$ cat src/rtl/exe_mem_stage_pkg.sv
// Shared opcode/sub-field constants, ALU operation encoding and instruction decode
// helpers for the EXE stage of the 16-bit CPU.
package exe_mem_stage_pkg;

  localparam int          DATA_W_DEF     = 16;
  localparam int          REG_ADDR_W_DEF = 4;
  localparam logic [15:0] NOP_OPN_DEF    = 16'h0800;

  // Major opcode, opn[15:11]
  localparam logic [4:0] OP_SHIFT  = 5'b00110;
  localparam logic [4:0] OP_ADDIU3 = 5'b01000;
  localparam logic [4:0] OP_ADDIU  = 5'b01001;
  localparam logic [4:0] OP_SP_GRP = 5'b01100;
  localparam logic [4:0] OP_LI     = 5'b01101;
  localparam logic [4:0] OP_MOVE   = 5'b01111;
  localparam logic [4:0] OP_LW_SP  = 5'b10010;
  localparam logic [4:0] OP_LW     = 5'b10011;
  localparam logic [4:0] OP_SW_SP  = 5'b11010;
  localparam logic [4:0] OP_SW     = 5'b11011;
  localparam logic [4:0] OP_RRR    = 5'b11100;
  localparam logic [4:0] OP_RR     = 5'b11101;
  localparam logic [4:0] OP_IH     = 5'b11110;

  // Sub-fields
  localparam logic [2:0] F_ADDSP = 3'b011;  // opn[10:8] in the SP group
  localparam logic [2:0] F_MTSP  = 3'b100;
  localparam logic [1:0] F_ADDU  = 2'b01;   // opn[1:0] in RRR / SHIFT
  localparam logic [1:0] F_SUBU  = 2'b11;
  localparam logic [1:0] F_SLL   = 2'b00;
  localparam logic [1:0] F_SRL   = 2'b10;
  localparam logic [1:0] F_SRA   = 2'b11;
  localparam logic [4:0] F_SRAV  = 5'b00111; // opn[4:0] in RR / IH
  localparam logic [4:0] F_CMP   = 5'b01010;
  localparam logic [4:0] F_AND   = 5'b01100;
  localparam logic [4:0] F_OR    = 5'b01101;
  localparam logic [4:0] F_PC_JR = 5'b00000;
  localparam logic [2:0] RY_MFPC = 3'b010;   // opn[7:5] separates MFPC from JR
  localparam logic [4:0] F_MFIH  = 5'b00000;
  localparam logic [4:0] F_MTIH  = 5'b00001;

  typedef enum logic [3:0] {
    ALU_ZERO,
    ALU_ADD,
    ALU_SUB,
    ALU_AND,
    ALU_OR,
    ALU_PASS1,
    ALU_SLL,
    ALU_SRL,
    ALU_SRA,
    ALU_SRAV
  } alu_op_e;

  function automatic alu_op_e decode_alu(input logic [15:0] opn);
    alu_op_e op;
    op = ALU_ZERO;
    case (opn[15:11])
      OP_ADDIU, OP_ADDIU3, OP_LW, OP_LW_SP,
      OP_SW, OP_SW_SP, OP_LI, OP_MOVE: op = ALU_ADD;
      OP_SP_GRP: begin
        if (opn[10:8] == F_ADDSP)     op = ALU_ADD;
        else if (opn[10:8] == F_MTSP) op = ALU_PASS1;
      end
      OP_RRR: begin
        if (opn[1:0] == F_ADDU)      op = ALU_ADD;
        else if (opn[1:0] == F_SUBU) op = ALU_SUB;
      end
      OP_RR: begin
        case (opn[4:0])
          F_AND:   op = ALU_AND;
          F_OR:    op = ALU_OR;
          F_SRAV:  op = ALU_SRAV;
          F_PC_JR: if (opn[7:5] == RY_MFPC) op = ALU_PASS1;
          default: op = ALU_ZERO;
        endcase
      end
      OP_IH: if (opn[4:0] == F_MFIH || opn[4:0] == F_MTIH) op = ALU_PASS1;
      OP_SHIFT: begin
        case (opn[1:0])
          F_SLL:   op = ALU_SLL;
          F_SRL:   op = ALU_SRL;
          F_SRA:   op = ALU_SRA;
          default: op = ALU_ZERO;
        endcase
      end
      default: op = ALU_ZERO;
    endcase
    return op;
  endfunction

  function automatic logic is_cmp(input logic [15:0] opn);
    return (opn[15:11] == OP_RR) && (opn[4:0] == F_CMP);
  endfunction

endpackage

$ cat src/rtl/exe_mem_stage_if.sv
// id_exe -> EXE/MEM bundle: instruction fields from id_exe, ID hazard query, and the
// registered EXE/MEM outputs toward MEM plus the hazard answer back to ID.
interface exe_mem_stage_if #(
  parameter int DATA_W     = 16,
  parameter int REG_ADDR_W = 4
);
  // No valid/ready pair: a new instruction is taken every edge unless hold=1 (all state
  // frozen) or flush=1 (a bubble is latched instead); flush beats hold.
  logic                  hold;
  logic                  flush;
  logic [15:0]           opn;
  logic [15:0]           pc;
  logic [DATA_W-1:0]     op1;
  logic [DATA_W-1:0]     op2;
  logic [DATA_W-1:0]     read_value1;
  logic [DATA_W-1:0]     read_value2;
  logic                  mem_write;
  logic                  mem_read;
  logic                  reg_write;
  logic [REG_ADDR_W-1:0] reg_addr;
  logic [REG_ADDR_W-1:0] id_rx_addr;
  logic [REG_ADDR_W-1:0] id_ry_addr;
  logic                  id_uses_rx;
  logic                  id_uses_ry;

  logic [DATA_W-1:0]     alu_result;
  logic [DATA_W-1:0]     store_value;
  logic                  mem_write_out;
  logic                  mem_read_out;
  logic                  reg_write_out;
  logic [REG_ADDR_W-1:0] reg_addr_out;
  logic [15:0]           pc_out;
  logic [15:0]           opn_out;
  logic                  t_out;
  logic                  load_use_stall;

  modport slave (
    input  hold, flush, opn, pc, op1, op2, read_value1, read_value2,
           mem_write, mem_read, reg_write, reg_addr,
           id_rx_addr, id_ry_addr, id_uses_rx, id_uses_ry,
    output alu_result, store_value, mem_write_out, mem_read_out, reg_write_out,
           reg_addr_out, pc_out, opn_out, t_out, load_use_stall
  );

  modport master (
    output hold, flush, opn, pc, op1, op2, read_value1, read_value2,
           mem_write, mem_read, reg_write, reg_addr,
           id_rx_addr, id_ry_addr, id_uses_rx, id_uses_ry,
    input  alu_result, store_value, mem_write_out, mem_read_out, reg_write_out,
           reg_addr_out, pc_out, opn_out, t_out, load_use_stall
  );
endinterface

$ cat src/rtl/exe_mem_stage_alu.sv
// Combinational EXE ALU: decodes opn and produces the 16-bit wrap-around result and
// the operand inequality used by CMP.
module exe_alu
  import exe_mem_stage_pkg::*;
#(
  parameter int DATA_W = DATA_W_DEF
) (
  input  logic [15:0]       opn,
  input  logic [DATA_W-1:0] op1,
  input  logic [DATA_W-1:0] op2,
  output logic [DATA_W-1:0] result,
  output logic              cmp_ne
);

  logic [3:0] sh;

  // A zero immediate shift amount encodes a shift by 8.
  assign sh     = (op2[2:0] == 3'd0) ? 4'd8 : {1'b0, op2[2:0]};
  assign cmp_ne = (op1 != op2);

  always_comb begin
    result = '0;
    case (decode_alu(opn))
      ALU_ADD:   result = op1 + op2;
      ALU_SUB:   result = op1 - op2;
      ALU_AND:   result = op1 & op2;
      ALU_OR:    result = op1 | op2;
      ALU_PASS1: result = op1;
      ALU_SLL:   result = op1 << sh;
      ALU_SRL:   result = op1 >> sh;
      ALU_SRA:   result = $signed(op1) >>> sh;
      ALU_SRAV:  result = $signed(op2) >>> op1[3:0];
      default:   result = '0;
    endcase
  end

endmodule

$ cat src/rtl/exe_mem_stage.sv
// EXE stage with EXE/MEM pipeline register: ALU, T flag, store-data select and the
// load-use hazard request back to ID.
module exe_mem_stage
  import exe_mem_stage_pkg::*;
#(
  parameter int          DATA_W     = DATA_W_DEF,
  parameter int          REG_ADDR_W = REG_ADDR_W_DEF,
  parameter logic [15:0] NOP_OPN    = NOP_OPN_DEF
) (
  input  logic             clk,
  input  logic             rst,
  exe_mem_stage_if.slave   bus
);

  logic [DATA_W-1:0]     alu_res;
  logic                  cmp_ne;
  logic [DATA_W-1:0]     store_sel;

  logic [DATA_W-1:0]     alu_result_q, alu_result_d;
  logic [DATA_W-1:0]     store_value_q, store_value_d;
  logic                  mem_write_q, mem_write_d;
  logic                  mem_read_q, mem_read_d;
  logic                  reg_write_q, reg_write_d;
  logic [REG_ADDR_W-1:0] reg_addr_q, reg_addr_d;
  logic [15:0]           pc_q, pc_d;
  logic [15:0]           opn_q, opn_d;
  logic                  t_q, t_d;

  exe_alu #(.DATA_W(DATA_W)) u_alu (
    .opn    (bus.opn),
    .op1    (bus.op1),
    .op2    (bus.op2),
    .result (alu_res),
    .cmp_ne (cmp_ne)
  );

  always_comb begin
    store_sel = '0;
    case (bus.opn[15:11])
      OP_SW:    store_sel = bus.read_value2;
      OP_SW_SP: store_sel = bus.read_value1;
      default:  store_sel = '0;
    endcase
  end

  always_comb begin
    alu_result_d  = alu_result_q;
    store_value_d = store_value_q;
    mem_write_d   = mem_write_q;
    mem_read_d    = mem_read_q;
    reg_write_d   = reg_write_q;
    reg_addr_d    = reg_addr_q;
    pc_d          = pc_q;
    opn_d         = opn_q;
    t_d           = t_q;
    if (bus.flush) begin
      // Bubble: nothing may write memory or the register file; T is untouched.
      alu_result_d  = '0;
      store_value_d = '0;
      mem_write_d   = 1'b0;
      mem_read_d    = 1'b0;
      reg_write_d   = 1'b0;
      reg_addr_d    = '0;
      pc_d          = '0;
      opn_d         = NOP_OPN;
    end else if (!bus.hold) begin
      alu_result_d  = alu_res;
      store_value_d = store_sel;
      mem_write_d   = bus.mem_write;
      mem_read_d    = bus.mem_read;
      reg_write_d   = bus.reg_write;
      reg_addr_d    = bus.reg_addr;
      pc_d          = bus.pc;
      opn_d         = bus.opn;
      if (is_cmp(bus.opn)) t_d = cmp_ne;
    end
  end

  always_ff @(posedge clk or negedge rst) begin
    if (!rst) begin
      alu_result_q  <= '0;
      store_value_q <= '0;
      mem_write_q   <= 1'b0;
      mem_read_q    <= 1'b0;
      reg_write_q   <= 1'b0;
      reg_addr_q    <= '0;
      pc_q          <= '0;
      opn_q         <= NOP_OPN;
      t_q           <= 1'b0;
    end else begin
      alu_result_q  <= alu_result_d;
      store_value_q <= store_value_d;
      mem_write_q   <= mem_write_d;
      mem_read_q    <= mem_read_d;
      reg_write_q   <= reg_write_d;
      reg_addr_q    <= reg_addr_d;
      pc_q          <= pc_d;
      opn_q         <= opn_d;
      t_q           <= t_d;
    end
  end

  assign bus.alu_result    = alu_result_q;
  assign bus.store_value   = store_value_q;
  assign bus.mem_write_out = mem_write_q;
  assign bus.mem_read_out  = mem_read_q;
  assign bus.reg_write_out = reg_write_q;
  assign bus.reg_addr_out  = reg_addr_q;
  assign bus.pc_out        = pc_q;
  assign bus.opn_out       = opn_q;
  assign bus.t_out         = t_q;

  // Driven from the latched load so the request clears the cycle after a flush.
  assign bus.load_use_stall = rst & mem_read_q & reg_write_q &
                              ((bus.id_uses_rx & (bus.id_rx_addr == reg_addr_q)) |
                               (bus.id_uses_ry & (bus.id_ry_addr == reg_addr_q)));

endmodule

$ cat src/flat_wrapper.sv
// flat-port wrapper written by rule: the top's interface ports become plain ports
module exe_mem_stage_flat import exe_mem_stage_pkg::*;
#(
  parameter int          DATA_W     = DATA_W_DEF,
  parameter int          REG_ADDR_W = REG_ADDR_W_DEF,
  parameter logic [15:0] NOP_OPN    = NOP_OPN_DEF
)
  (clk, rst, bus_hold, bus_flush, bus_opn, bus_pc, bus_op1, bus_op2, bus_read_value1, bus_read_value2, bus_mem_write, bus_mem_read, bus_reg_write, bus_reg_addr, bus_id_rx_addr, bus_id_ry_addr, bus_id_uses_rx, bus_id_uses_ry, bus_alu_result, bus_store_value, bus_mem_write_out, bus_mem_read_out, bus_reg_write_out, bus_reg_addr_out, bus_pc_out, bus_opn_out, bus_t_out, bus_load_use_stall);
  exe_mem_stage_if #(.DATA_W(DATA_W), .REG_ADDR_W(REG_ADDR_W)) bus_i ();
  input  logic clk;
  input  logic rst;
  input wire logic [$bits(bus_i.hold)-1:0] bus_hold;
  input wire logic [$bits(bus_i.flush)-1:0] bus_flush;
  input wire logic [$bits(bus_i.opn)-1:0] bus_opn;
  input wire logic [$bits(bus_i.pc)-1:0] bus_pc;
  input wire logic [$bits(bus_i.op1)-1:0] bus_op1;
  input wire logic [$bits(bus_i.op2)-1:0] bus_op2;
  input wire logic [$bits(bus_i.read_value1)-1:0] bus_read_value1;
  input wire logic [$bits(bus_i.read_value2)-1:0] bus_read_value2;
  input wire logic [$bits(bus_i.mem_write)-1:0] bus_mem_write;
  input wire logic [$bits(bus_i.mem_read)-1:0] bus_mem_read;
  input wire logic [$bits(bus_i.reg_write)-1:0] bus_reg_write;
  input wire logic [$bits(bus_i.reg_addr)-1:0] bus_reg_addr;
  input wire logic [$bits(bus_i.id_rx_addr)-1:0] bus_id_rx_addr;
  input wire logic [$bits(bus_i.id_ry_addr)-1:0] bus_id_ry_addr;
  input wire logic [$bits(bus_i.id_uses_rx)-1:0] bus_id_uses_rx;
  input wire logic [$bits(bus_i.id_uses_ry)-1:0] bus_id_uses_ry;
  output wire logic [$bits(bus_i.alu_result)-1:0] bus_alu_result;
  output wire logic [$bits(bus_i.store_value)-1:0] bus_store_value;
  output wire logic [$bits(bus_i.mem_write_out)-1:0] bus_mem_write_out;
  output wire logic [$bits(bus_i.mem_read_out)-1:0] bus_mem_read_out;
  output wire logic [$bits(bus_i.reg_write_out)-1:0] bus_reg_write_out;
  output wire logic [$bits(bus_i.reg_addr_out)-1:0] bus_reg_addr_out;
  output wire logic [$bits(bus_i.pc_out)-1:0] bus_pc_out;
  output wire logic [$bits(bus_i.opn_out)-1:0] bus_opn_out;
  output wire logic [$bits(bus_i.t_out)-1:0] bus_t_out;
  output wire logic [$bits(bus_i.load_use_stall)-1:0] bus_load_use_stall;
  assign bus_i.hold = bus_hold;
  assign bus_i.flush = bus_flush;
  assign bus_i.opn = bus_opn;
  assign bus_i.pc = bus_pc;
  assign bus_i.op1 = bus_op1;
  assign bus_i.op2 = bus_op2;
  assign bus_i.read_value1 = bus_read_value1;
  assign bus_i.read_value2 = bus_read_value2;
  assign bus_i.mem_write = bus_mem_write;
  assign bus_i.mem_read = bus_mem_read;
  assign bus_i.reg_write = bus_reg_write;
  assign bus_i.reg_addr = bus_reg_addr;
  assign bus_i.id_rx_addr = bus_id_rx_addr;
  assign bus_i.id_ry_addr = bus_id_ry_addr;
  assign bus_i.id_uses_rx = bus_id_uses_rx;
  assign bus_i.id_uses_ry = bus_id_uses_ry;
  assign bus_alu_result = bus_i.alu_result;
  assign bus_store_value = bus_i.store_value;
  assign bus_mem_write_out = bus_i.mem_write_out;
  assign bus_mem_read_out = bus_i.mem_read_out;
  assign bus_reg_write_out = bus_i.reg_write_out;
  assign bus_reg_addr_out = bus_i.reg_addr_out;
  assign bus_pc_out = bus_i.pc_out;
  assign bus_opn_out = bus_i.opn_out;
  assign bus_t_out = bus_i.t_out;
  assign bus_load_use_stall = bus_i.load_use_stall;
  exe_mem_stage #(.DATA_W(DATA_W), .REG_ADDR_W(REG_ADDR_W), .NOP_OPN(NOP_OPN)) u_core (.clk(clk), .rst(rst), .bus(bus_i));
endmodule
$ cat config.mk
export PLATFORM = ihp-sg13g2
export DESIGN_NAME = exe_mem_stage_flat
export DESIGN_NICKNAME = d
export VERILOG_FILES = /design/src/rtl/exe_mem_stage_pkg.sv /design/src/rtl/exe_mem_stage_if.sv /design/src/rtl/exe_mem_stage_alu.sv /design/src/rtl/exe_mem_stage.sv /design/src/flat_wrapper.sv
export SDC_FILE = /design/constraint.sdc
export NUM_CORES = 1
export LEC_CHECK = 0
export ABC_AREA = 1
export BUFFER_PORTS_ARGS = -buffer_cell sg13g2_buf_4
export CORE_UTILIZATION = 50
export DETAILED_ROUTE_END_ITERATION = 16
export GPL_ROUTABILITY_DRIVEN = 1
export GPL_TIMING_DRIVEN = 0
export PLACE_DENSITY = 0.83
export SYNTH_ARGS = -nofsm -noshare
export SYNTH_HDL_FRONTEND = slang
export SYNTH_SLANG_ARGS = --single-unit
$ cat constraint.sdc
create_clock -name clk -period 6.8 [get_ports clk]
set_clock_uncertainty 0.15 [all_clocks]
set_input_delay 1.36 -clock clk [delete_from_list [all_inputs] [get_ports clk]]
set_output_delay 1.36 -clock clk [all_outputs]
set_load 0.02 [all_outputs]
* Word level (Yosys, flattened, before mapping) *
Cells that the tools add are included.

word-level totals
  register bits after elaboration = 72
  bits in latches = 0
  bits in writable memories = 0
  ROM bits = 0
  input bits = 117
  output and inout bits = 73
  logic and storage cells = 97
  memories = 0

cells by class
  add/subtract/negate cells = 2
  multipliers = 0
  divide/modulo/power cells = 0
  magnitude comparators = 0
  eq/ne operators = 37
  shift-type cells = 4
  muxes and demuxes = 28
  bitwise logic cells = 10
  reductions and logical operators = 7

operator list
  kind                                                                   number
  16-bit one-hot mux with 9 select lines                                 1
  16-bit 2-to-1 mux                                                      8
  5-bit by 4-bit equality test with 1-bit output, second input constant  8
  5-bit equality test, second input constant                             7
  16-bit one-hot mux with 2 select lines                                 1
  16-bit by 4-bit >>> shifter with 16-bit output                         2
  4-bit one-hot mux with 6 select lines                                  1
  16-bit adder                                                           1
  16-bit AND                                                             1
  4-bit by 3-bit equality test with 1-bit output, second input constant  4
  16-bit inequality test                                                 1
  16-bit bitwise OR                                                      1
  4-bit one-hot mux with 4 select lines                                  1
  16-bit by 4-bit << shifter with 16-bit output                          1
  16-bit by 4-bit right shift with 16-bit output                         1
  16-bit subtractor                                                      1
  3-bit 2-to-1 mux                                                       4
  4-bit 2-to-1 mux                                                       3
  4-bit one-hot mux with 3 select lines                                  1
  5-bit by 3-bit equality test with 1-bit output, second input constant  2
  4-bit by 2-bit equality test with 1-bit output, second input constant  2
  4-bit equality test                                                    2
  4-bit equality test, second input constant                             2
  8-bit OR reduction                                                     1
  other kinds (18)                                                       31

* Depth between registers and ports, before layout *
Gate-level depths: netlist of run 1.

  depth after elaboration = 8
  mapped depth = 28

* Cells and area by module *
Synthesis of run 1 repeated with hierarchy kept, for this count alone.

second synthesis, totals
  cells, all modules = 1193
  area, all modules = 12836.1 um^2

modules (own cells, without submodules)
  module         times used  cells an instance  area each (um^2)  seq. area each (um^2)
  exe_alu        1           792                6781.4            0.0
  exe_mem_stage  1           401                6054.7            3527.2

* Worst setup path before layout of run 1 *
OpenSTA, ideal clock, no wires.

  path type = input-to-output
  start = input port bus_id_rx_addr[2]
  end = output port bus_load_use_stall
  data arrival time = 1777 ps
  required time = 5290 ps
  setup slack = 3513 ps
  stages = 4
  buffers on the path = 0
  path through = xor2_1 nor2_1 nand4_1 a21oi_1

on the way
  longest elaborated chain between the ends = 4

ends and longest elaborated chain
  element              RTL line              RTL
  from (decl)          flat_wrapper.sv:24    input wire logic [$bits(bus_i.id_rx_addr)-1:0] bus_id_rx_addr;
  4-bit equality test  exe_mem_stage.sv:115  ((bus.id_uses_rx & (bus.id_rx_addr == reg_addr_q)) |
  1-bit AND            exe_mem_stage.sv:115
  1-bit bitwise OR     exe_mem_stage.sv:115
  1-bit AND            exe_mem_stage.sv:114  assign bus.load_use_stall = rst & mem_read_q & reg_write_q &
  to (decl)            flat_wrapper.sv:37    output wire logic [$bits(bus_i.load_use_stall)-1:0] bus_load_use_stall;

No other way between the ends.

* Final worst setup path of run 1 *
  start = input port rst
  end = output port bus_load_use_stall

on the way
  longest elaborated chain between the ends = 3

ends and longest elaborated chain
  element                 RTL line              RTL
  from (decl)             flat_wrapper.sv:11    input logic rst;
  1-bit AND (3 in a row)  exe_mem_stage.sv:114

No other way between the ends.

==> results of run 1 <==
-- placed cells by master (no fill, tap or decap), drive strengths merged, types with 13 or more instances in the layout --
cell type  synthesis  final
nand4             22     22
nand2b            29     29
inv              163    171
a21oi             66     66
nand2            265    265
nor4              13     13
o21ai            156    156
dfrbpq            72     72
a22oi             35     35
nand3             66     66
a221oi            18     18
nor2              89     89
buf               68    317
nor3              19     19
-- report_power, final --
group | switching, mW | internal (mW) | total, mW
registers | 0.00690 | 0.593 | 0.600
clock network | 0.151 | 0.355 | 0.507
logic | 0.158 | 0.103 | 0.261
-- logic make-up (layout without fill, tap and decap cells) --
kind of cell              count (synthesis)  count (layout)  share of synthesized area (%)
DFF                                      72              72                           28.5
xor gates and xnor gates                  8               8                          0.938
buffers and inverters                   231             488                           12.5
AOI/OAI and AO/OA                       285             285                           22.5
and+or+nand+nor                         527             527                           35.1
muxes                                     3               3                          0.440
-- worst register-to-register path, stage by stage, from the launching register on --
cell and delay (ns):
dfrbpq_1 0.21, inv_1 0.08, o21ai_1 0.12
-- registers in the layout, summed over array words and instances, names as in the netlist --
register                  flops
u_core.bus.reg_addr_out       4
u_core.bus.pc_out            16
u_core.bus.mem_read_out       1
u_core.bus.alu_result        16
u_core.bus.store_value       16
u_core.bus.mem_write_out      1
u_core.bus.t_out              1
u_core.bus.opn_out           16
u_core.bus.reg_write_out      1
-- synthesized netlist by cell type, drive strengths merged --
| library cell | n | area [um2] |
|---|---|---|
| a21o | 10 | 129 |
| a21oi | 66 | 599 |
| a221oi | 18 | 261 |
| a22oi | 35 | 380 |
| and2 | 4 | 36.3 |
| and3 | 2 | 25.4 |
| buf | 68 | 635 |
| dfrbpq | 72 | 3530 |
| inv | 163 | 913 |
| mux2 | 3 | 54.4 |
| nand2 | 265 | 2020 |
| nand2b | 29 | 263 |
| nand3 | 66 | 599 |
| nand3b | 6 | 76.2 |
| nand4 | 22 | 240 |
| nor2 | 89 | 657 |
| nor2b | 12 | 112 |
| nor3 | 19 | 172 |
| nor4 | 13 | 152 |
| o21ai | 156 | 1420 |
| xnor2 | 6 | 87.1 |
| xor2 | 2 | 29.0 |
-- layout make-up --
class | instances | area, um2
Buffer | 68 | 635
Multi-Input combinational cell | 823 | 7310
Timing Repair Buffer | 232 | 2910
Inverter | 163 | 913
Clock buffer | 17 | 749
Fill cell | 1295 | 8240
Sequential cell | 72 | 3530
Clock inverter | 8 | 43.5
-- per-stage QoR --
stage	util, %	area, um2
global placement	61.0	14800
CTS	66.1	16100
floorplan	-	12400
finish	66.1	16100
detailed placement	62.9	15300
global route	66.1	16100
-- how the worst max path moves through the flow --
stage / startpoint / end / slack (ns) / cells after the start
2_1_floorplan: bus_id_rx_addr[2] / bus_load_use_stall / 3.51 / 4
3_3_place_gp: rst / bus_load_use_stall / 3.13 / 4
3_5_place_dp: rst / bus_load_use_stall / 2.84 / 7
4_1_cts: rst / bus_load_use_stall / 2.82 / 7
5_1_grt: rst / bus_load_use_stall / 2.72 / 7
6_report: rst / bus_load_use_stall / 2.84 / 7
-- metal layers --
metal	GRT usage, %	wire length (um)	part of all wire, %	vias to the layer above
Metal1	-	-	-	4282
Metal2	35.0	18700	47	4158
Metal3	21.9	17400	44	520
Metal4	0.868	3560	8.9	16
Metal5	0	156	0.39	-
==> impl_metrics.yaml, run 1 <==
synthesis:
  yosys_warnings: 1
  synth_area_um2: 12400
  synth_seq_cells: 72
  synthCells: 1126
  syn-num-nets: 1243
  ys_types: 33
  ys_seq_area_share_pct: 28.5
  synth.avg_cell_area_um2: 11.0
worst_hold_path:
  min_path_type: "reg -> reg"
  whs_path_depth: 2
  holdPathEnd: "u_core.bus.opn_out[8]"
  min_from: "u_core.bus.opn_out[8]"
final_layout:
  layout.nets: 1494
  n_antenna_cell: 0
  area_growth_pct: 29.9
  drive_above_1_share_pct: 17.7
  instances_no_fill: 1383
sta:
  setup_slack_ns: 2.84
  relSlewSlack_pct: 72.3
  tightest_slew_ns: 0.695
  timing.final.max_slew_violations: 0
  finalCritPeriodShare_pct: 58.3
  hold_ws_ns: 0.143
  drv_fanout: 1
  setup_tns_ns: 0
  setup_viol: 0
  hold_viol_final: 0
  rsz0062_at_grt: "no"
  fmax_ghz: 0.252
  finalCriticalPeriod_ns: 3.96
setup_path:
  ff2ff_path_depth: 2
  cp_slowest_stage_delay_ns: 0.27
  crit_top_cell: "buf_1"
  worstPathMaxFanout: 8
  slowest_stage: "buf_1"
  critPathRequiredTime_ns: 5.29
  cp.arrival_ns: 2.45
  reg2reg_slack_ns: 6.09
  worstPathCellList: "buf_4 > buf_1 > buf_1 > buf_1 > nand3_1 > a21oi_1 > buf_4"
  end_kind: "primary output"
  worst_setup_path_start_kind: "input port"
  critPathTopFamily: "buffers and inverters"
  crit_buf_inv: 5
  reg2reg_from: "u_core.bus.reg_addr_out[2]"
  rr_endpoint: "u_core.bus.reg_addr_out[2]"
  crit_type: "in -> out"
global_routing:
  grt_pass1_wl_mm: 59.3
  grt_max_degree: 17
  antenna_found_initial: 0
  grt-ovfl-total: 0
  first_global_vias: 8454
  grt.total_usage_pct: 14.1
clock_tree:
  cts_max_level: 4
  clk_latency_ns: 0.29
  cts_made_buffers: 17
  cts_tree: "built"
  clock_sinks: 72
  ctsResizeCount: 0
  cts_buffer_depth: 2
  root_buffer: "buf_8"
  clkSlewWorstSetupHoldPaths_ns: 0.03
  ctsHoldBuffers: 0
  postCtsSetupRepairBufs: 0
outcome:
  violations: "fanout limit"
  status: "finished with violations"
placed_design:
  place_congestion: 0.579
  place_ws_ns: 2.84
  dp_cells: 1358
  port_buffers: 169
  dp_hpwl_mm: 33.4
job:
  drv_cap: 0
floorplan:
  die_area_um2: 37000
  dieWidth_um: 192
  tap_cells: 0
  die_h_um: 192
  initial_utilization_pct: 50.9
  top_level_ports: 190
  core-area_um2: 24300
  fp-row-count: 41
routing:
  routedWlPerCell_um: 28.8
  vias: 8976
  viasPerCell: 6.49
  wirelength_mm: 39.9
  drtAntennaViolNets: 0
  drc: 0
  drt-initial-drc-count: 812
  first_pass_iters: 5
power:
  powerDensity_nw_per_um2: 85.1
  p_leak_nw: 626
  ir_drop_v: 0.00152
  total_power_mw: 1.37
(Power assumes the default switching activity.)
==> run 2, diff against run 1 <==
ABC_AREA = 0   (was 1)
PLACE_DENSITY = 0.84   (was 0.83)
clock period = 3.4 ns   (was 6.8 ns; I/O delays follow)
==> impl_metrics.yaml, run 2 <==
outcome:
  status: "finished with violations"
  violations: "fanout limit"
setup_path:
  rr_endpoint: "u_core.bus.alu_result[15]"
  critPathRequiredTime_ns: 3.42
  end_kind: "register"
  cp.arrival_ns: 3.19
  reg2reg_slack_ns: 2.50
  cp-startpoint: "bus_op2[0]"
  reg2reg_from: "u_core.bus.alu_result[15]"
  worstPathMaxFanout: 8
  crit_type: "in -> reg"
  crit_end: "u_core.bus.alu_result[6]"
  worst_setup_path_start_kind: "input port"
  ff2ff_path_depth: 5
floorplan:
  fp-row-count: 44
  die_area_um2: 41200
  top_level_ports: 190
  initial_utilization_pct: 50.7
  dieWidth_um: 203
  tap_cells: 0
  core-area_um2: 27900
  die_h_um: 203
clock_tree:
  ctsResizeCount: 0
  clock_sinks: 72
  clkSlewWorstSetupHoldPaths_ns: 0.03
  clk_latency_ns: 0.30
  ctsHoldBuffers: 0
  postCtsSetupRepairBufs: 0
  cts_max_level: 4
  cts_buffer_depth: 2
  cts_tree: "built"
  cts_made_buffers: 17
  root_buffer: "buf_8"
final_layout:
  final_common_cell: "buf_1"
  n_antenna_cell: 0
  area_growth_pct: 27.7
  utilization_pct: 64.7
  drive_above_1_share_pct: 15.1
  final_cell_mix: "buf_1 (204), buf_4 (167), a21oi_1 (138)"
  layout.nets: 1518
synthesis:
  yosysTopAreaCell: "dfrbpq_1"
  ys_seq_area_share_pct: 25.0
  synth_top_area_share_pct: 25.0
  syn-num-nets: 1232
  synth_area_um2: 14100
  synth.avg_cell_area_um2: 12.7
  synth_area_leaders: "dfrbpq_1 (25%), a21oi_1 (8.9%), mux4_1 (6.5%), nand2_1 (5.7%), o21ai_1 (5.3%)"
  synth_simple_gate_area_share_pct: 29.0
  synth_comb_area_leader: "simple AND/OR/NAND/NOR gates"
  synthMuxAreaShare_pct: 11.1
  ys_top_cells_by_count: "a21oi_1 (138), nand2_1 (111), buf_1 (99), nor2_1 (87), o21ai_1 (82)"
  ys_types: 34
  yosysMostFrequentCell: "a21oi_1"
  synth_compound_area_share_pct: 22.2
  yosys_warnings: 1
  synthCells: 1115
  synth_seq_cells: 72
  synth_xor_area_share_pct: 3.91
  synth_ff_type: "dfrbpq_1"
sta:
  finalCritPeriodShare_pct: 93.4
  fmax_ghz: 0.315
  tightest_slew_ns: 0.442
  drv_fanout: 1
  relSlewSlack_pct: 82.4
  finalCriticalPeriod_ns: 3.17
  rsz0062_at_grt: "no"
  hold_ws_ns: 0.152
  hold_viol_final: 0
  setup_viol: 0
  setup_tns_ns: 0
  timing.final.max_slew_violations: 0
routing:
  drc: 0
  drtAntennaViolNets: 0
  wirelength_mm: 48.0
  first_pass_iters: 5
  viasPerCell: 7.13
  vias: 10000
  routedWlPerCell_um: 34.1
  drt-initial-drc-count: 924
global_routing:
  antenna_found_initial: 0
  grt_max_degree: 17
  grt.total_usage_pct: 15.2
  grt_pass1_wl_mm: 71.0
  grt-ovfl-total: 0
  first_global_vias: 9532
power:
  ir_drop_v: 0.00374
  powerDensity_nw_per_um2: 162
  p_leak_nw: 736
  total_power_mw: 2.92
placed_design:
  place_congestion: 0.612
  port_buffers: 162
  dp_hpwl_mm: 39.0
job:
  drv_cap: 0
worst_hold_path:
  min_path_type: "reg -> reg"
[run 2: metal layers]
metal	vias up	track usage [%]	wire length (um)
Metal1	4610	-	-
Metal2	4630	35.1	19600
Metal3	745	24.4	22200
Metal4	44	2.61	5840
Metal5	-	0.110	333
[run 2: cell families (layout without fill, tap and decap cells)]
family / count (synthesis) / in the layout
AO/OA/AOI/OAI: 308 / 308
XOR/XNOR: 38 / 38
flip-flops: 72 / 72
buffers and inverters: 165 / 457
AND/OR/NAND/NOR: 472 / 472
multiplexers: 60 / 60
[run 2: critical path, cell delays in order]
cell	delay, ns
buf_1	0.08
buf_2	0.12
buf_1	0.22
buf_2	0.17
buf_1	0.24
buf_2	0.16
buf_1	0.21
buf_1	0.17
buf_1	0.28
mux4_1	0.31
a22oi_1	0.09
nand2b_1	0.10
nand4_1	0.19
nor2_1	0.12
nor3_1	0.05
[run 2: area by class of cell]
class | instances | area, um2
Buffer | 127 | 1040
Clock buffer | 17 | 749
Clock inverter | 8 | 43.5
Fill cell | 1471 | 9830
Inverter | 38 | 210
Multi-Input combinational cell | 878 | 9340
Sequential cell | 72 | 3530
Timing Repair Buffer | 267 | 3110
[run 2: stage by stage]
step / worst slack, ns / cell area (um2) / instances
after floorplan: 1.02 / 14100 / 1115
after global placement: 0.553 / 16500 / 1277
after detailed placement: 0.0220 / 17200 / 1382
after CTS: 0.330 / 18000 / 1407
after global routing: 0.170 / 18000 / 1407
final: 0.226 / 18000 / 1407
[run 2: where the power goes]
group          switching (mW)  internal, mW
sequential             0.0158          1.19
clock                   0.288         0.710
combinational           0.406         0.310
total                   0.710          2.21
[run 2: worst min-delay path by stage]
stage                     slack [ns]                   start                     end  cells after the start
after floorplan                 0.13  u_core.bus.opn_out[11]  u_core.bus.opn_out[11]                      2
after global placement          0.14   u_core.bus.opn_out[2]   u_core.bus.opn_out[2]                      2
after detailed placement        0.14   u_core.bus.pc_out[13]   u_core.bus.pc_out[13]                      2
after CTS                       0.15   u_core.bus.pc_out[13]   u_core.bus.pc_out[13]                      2
after global routing            0.16   u_core.bus.pc_out[13]   u_core.bus.pc_out[13]                      2
final                           0.15  u_core.bus.opn_out[13]  u_core.bus.opn_out[13]                      2
==> run 3, diff against run 2 <==
CELL_PAD_IN_SITES_DETAIL_PLACEMENT = 2   (was default)
CELL_PAD_IN_SITES_GLOBAL_PLACEMENT = 2   (was default)
CORE_UTILIZATION = 31   (was 50)
PLACE_DENSITY = 0.87   (was 0.84)
==> impl_metrics.yaml, run 3 (synthesized netlist as in run 2, its figures left out) <==
clock_tree:
  root_buffer: "buf_8"
  clock_sinks: 72
  ctsResizeCount: 0
  ctsHoldBuffers: 0
  cts_made_buffers: 17
  cts_buffer_depth: 2
  postCtsSetupRepairBufs: 0
  cts_max_level: 4
  clk_latency_ns: 0.30
  clkSlewWorstSetupHoldPaths_ns: 0.03
  cts_tree: "built"
setup_path:
  worst_setup_path_start_kind: "input port"
  cp.arrival_ns: 3.30
  worstPathMaxFanout: 8
  reg2reg_slack_ns: 2.49
  end_kind: "register"
  cp_slowest_stage_delay_ns: 0.27
  critPathRequiredTime_ns: 3.41
  worstPathCellList: "buf_1 > buf_2 > buf_1 > buf_2 > buf_1 > buf_2 > buf_1 > buf_1 > buf_1 > mux4_1 > mux2_1 > a22oi_1 > nand3_1 > a221oi_1 > a221oi_1"
  slowest_stage: "buf_1"
  crit_buf_inv: 9
  ff2ff_path_depth: 5
  reg2reg_from: "u_core.bus.alu_result[15]"
  path_depth: 15
  critPathTopFamily: "buffers and inverters"
  rr_endpoint: "u_core.bus.alu_result[15]"
  crit_type: "in -> reg"
  crit_top_cell: "buf_1"
placed_design:
  port_buffers: 162
  dp_hpwl_mm: 47.5
  place_congestion: 0.571
  dp_cells: 1382
routing:
  drtAntennaViolNets: 0
  drt-initial-drc-count: 772
  vias: 9841
  wirelength_mm: 58.8
  wl_metal4_mm: 3.18
  wl_metal3_mm: 27.5
  wl_metal2_mm: 27.9
  viasPerCell: 6.99
  drc: 0
  first_pass_iters: 5
  routedWlPerCell_um: 41.8
floorplan:
  tap_cells: 0
  fp-row-count: 56
  die_area_um2: 61700
  initial_utilization_pct: 31.3
  dieWidth_um: 248
  core-area_um2: 45100
  die_h_um: 248
  top_level_ports: 190
sta:
  setup_viol: 0
  fmax_ghz: 0.304
  hold_ws_ns: 0.154
  finalCriticalPeriod_ns: 3.28
  rsz0062_at_grt: "no"
  tightest_slew_ns: 0.443
  relSlewSlack_pct: 82.3
  timing.final.max_slew_violations: 0
  hold_viol_final: 0
  finalCritPeriodShare_pct: 96.6
  drv_fanout: 1
final_layout:
  layout.nets: 1518
  n_antenna_cell: 0
  drive_above_1_share_pct: 15.1
  n_fill_cell: 3185
  final_cell_mix: "buf_1 (204), buf_4 (167), a21oi_1 (138)"
  instances_no_fill: 1407
  area_growth_pct: 27.7
  final_common_cell: "buf_1"
  utilization_pct: 40.0
global_routing:
  grt.total_usage_pct: 12.4
  grt_pass1_wl_mm: 85.2
  antenna_found_initial: 0
  grt_max_degree: 17
  grt-ovfl-total: 0
  first_global_vias: 10200
job:
  drv_cap: 0
power:
  p_leak_nw: 1760
  total_power_mw: 2.98
  ir_drop_v: 0.0155
  powerDensity_nw_per_um2: 165
outcome:
  status: "finished with violations"
  violations: "fanout limit"
worst_hold_path:
  whs_path_depth: 2
  min_from: "u_core.bus.alu_result[0]"
  min_path_type: "reg -> reg"
  holdPathEnd: "u_core.bus.alu_result[0]"
==> run 3: cell counts in the layout (fill, tap and decap cells not counted) <==
No cell type changed its count.
==> run 3: metal layers <==
layer | GRT usage [%] | up-vias | share of wire (%)
Metal5 | 0.129 | - | 0.30
Metal4 | 0.380 | 6 | 5.4
Metal3 | 20.1 | 366 | 47
Metal2 | 29.8 | 4860 | 48
Metal1 | - | 4609 | -
==> run 3: layout make-up <==
class | instances | area (um2) | area share (%)
Sequential cell | 72 | 3530 | 19.6
Timing Repair Buffer | 267 | 3110 | 17.3
Multi-Input combinational cell | 878 | 9340 | 51.8
Clock buffer | 17 | 749 | 4.16
Buffer | 127 | 1040 | 5.79
Clock inverter | 8 | 43.5 | 0.241
Inverter | 38 | 210 | 1.17
==> run 3: per-stage QoR <==
step | setup slack [ns] | setup TNS (ns) | instance area, um2
final | 0.115 | 0 | 18000
after global routing | 0.0169 | 0 | 18000
after CTS | 0.200 | 0 | 18000
after detailed placement | -0.0970 | -0.445 | 17200
after global placement | 0.473 | 0 | 16500
after floorplan | 1.02 | 0 | 14100
==> run 3: worst min-delay path: cells and delay by family (launching register included) <==
kind	cells	cell delay [ns]
DFF	1	0.18
and+or+nand+nor	2	0.10
==> run 3: how the worst max path moves through the flow <==
| stage | start | to |
|---|---|---|
| after floorplan | bus_op1[7] | u_core.bus.alu_result[15] |
| after global placement | bus_op2[1] | u_core.bus.alu_result[11] |
| after detailed placement | bus_opn[0] | u_core.bus.alu_result[5] |
| after CTS | bus_opn[0] | u_core.bus.alu_result[5] |
| after global routing | bus_opn[0] | u_core.bus.alu_result[5] |
| final | bus_op2[0] | u_core.bus.alu_result[12] |
==> run 3: where the power goes <==
group | internal [mW] | switching, mW
registers | 1.19 | 0.0174
clock network | 0.711 | 0.315
logic | 0.310 | 0.434
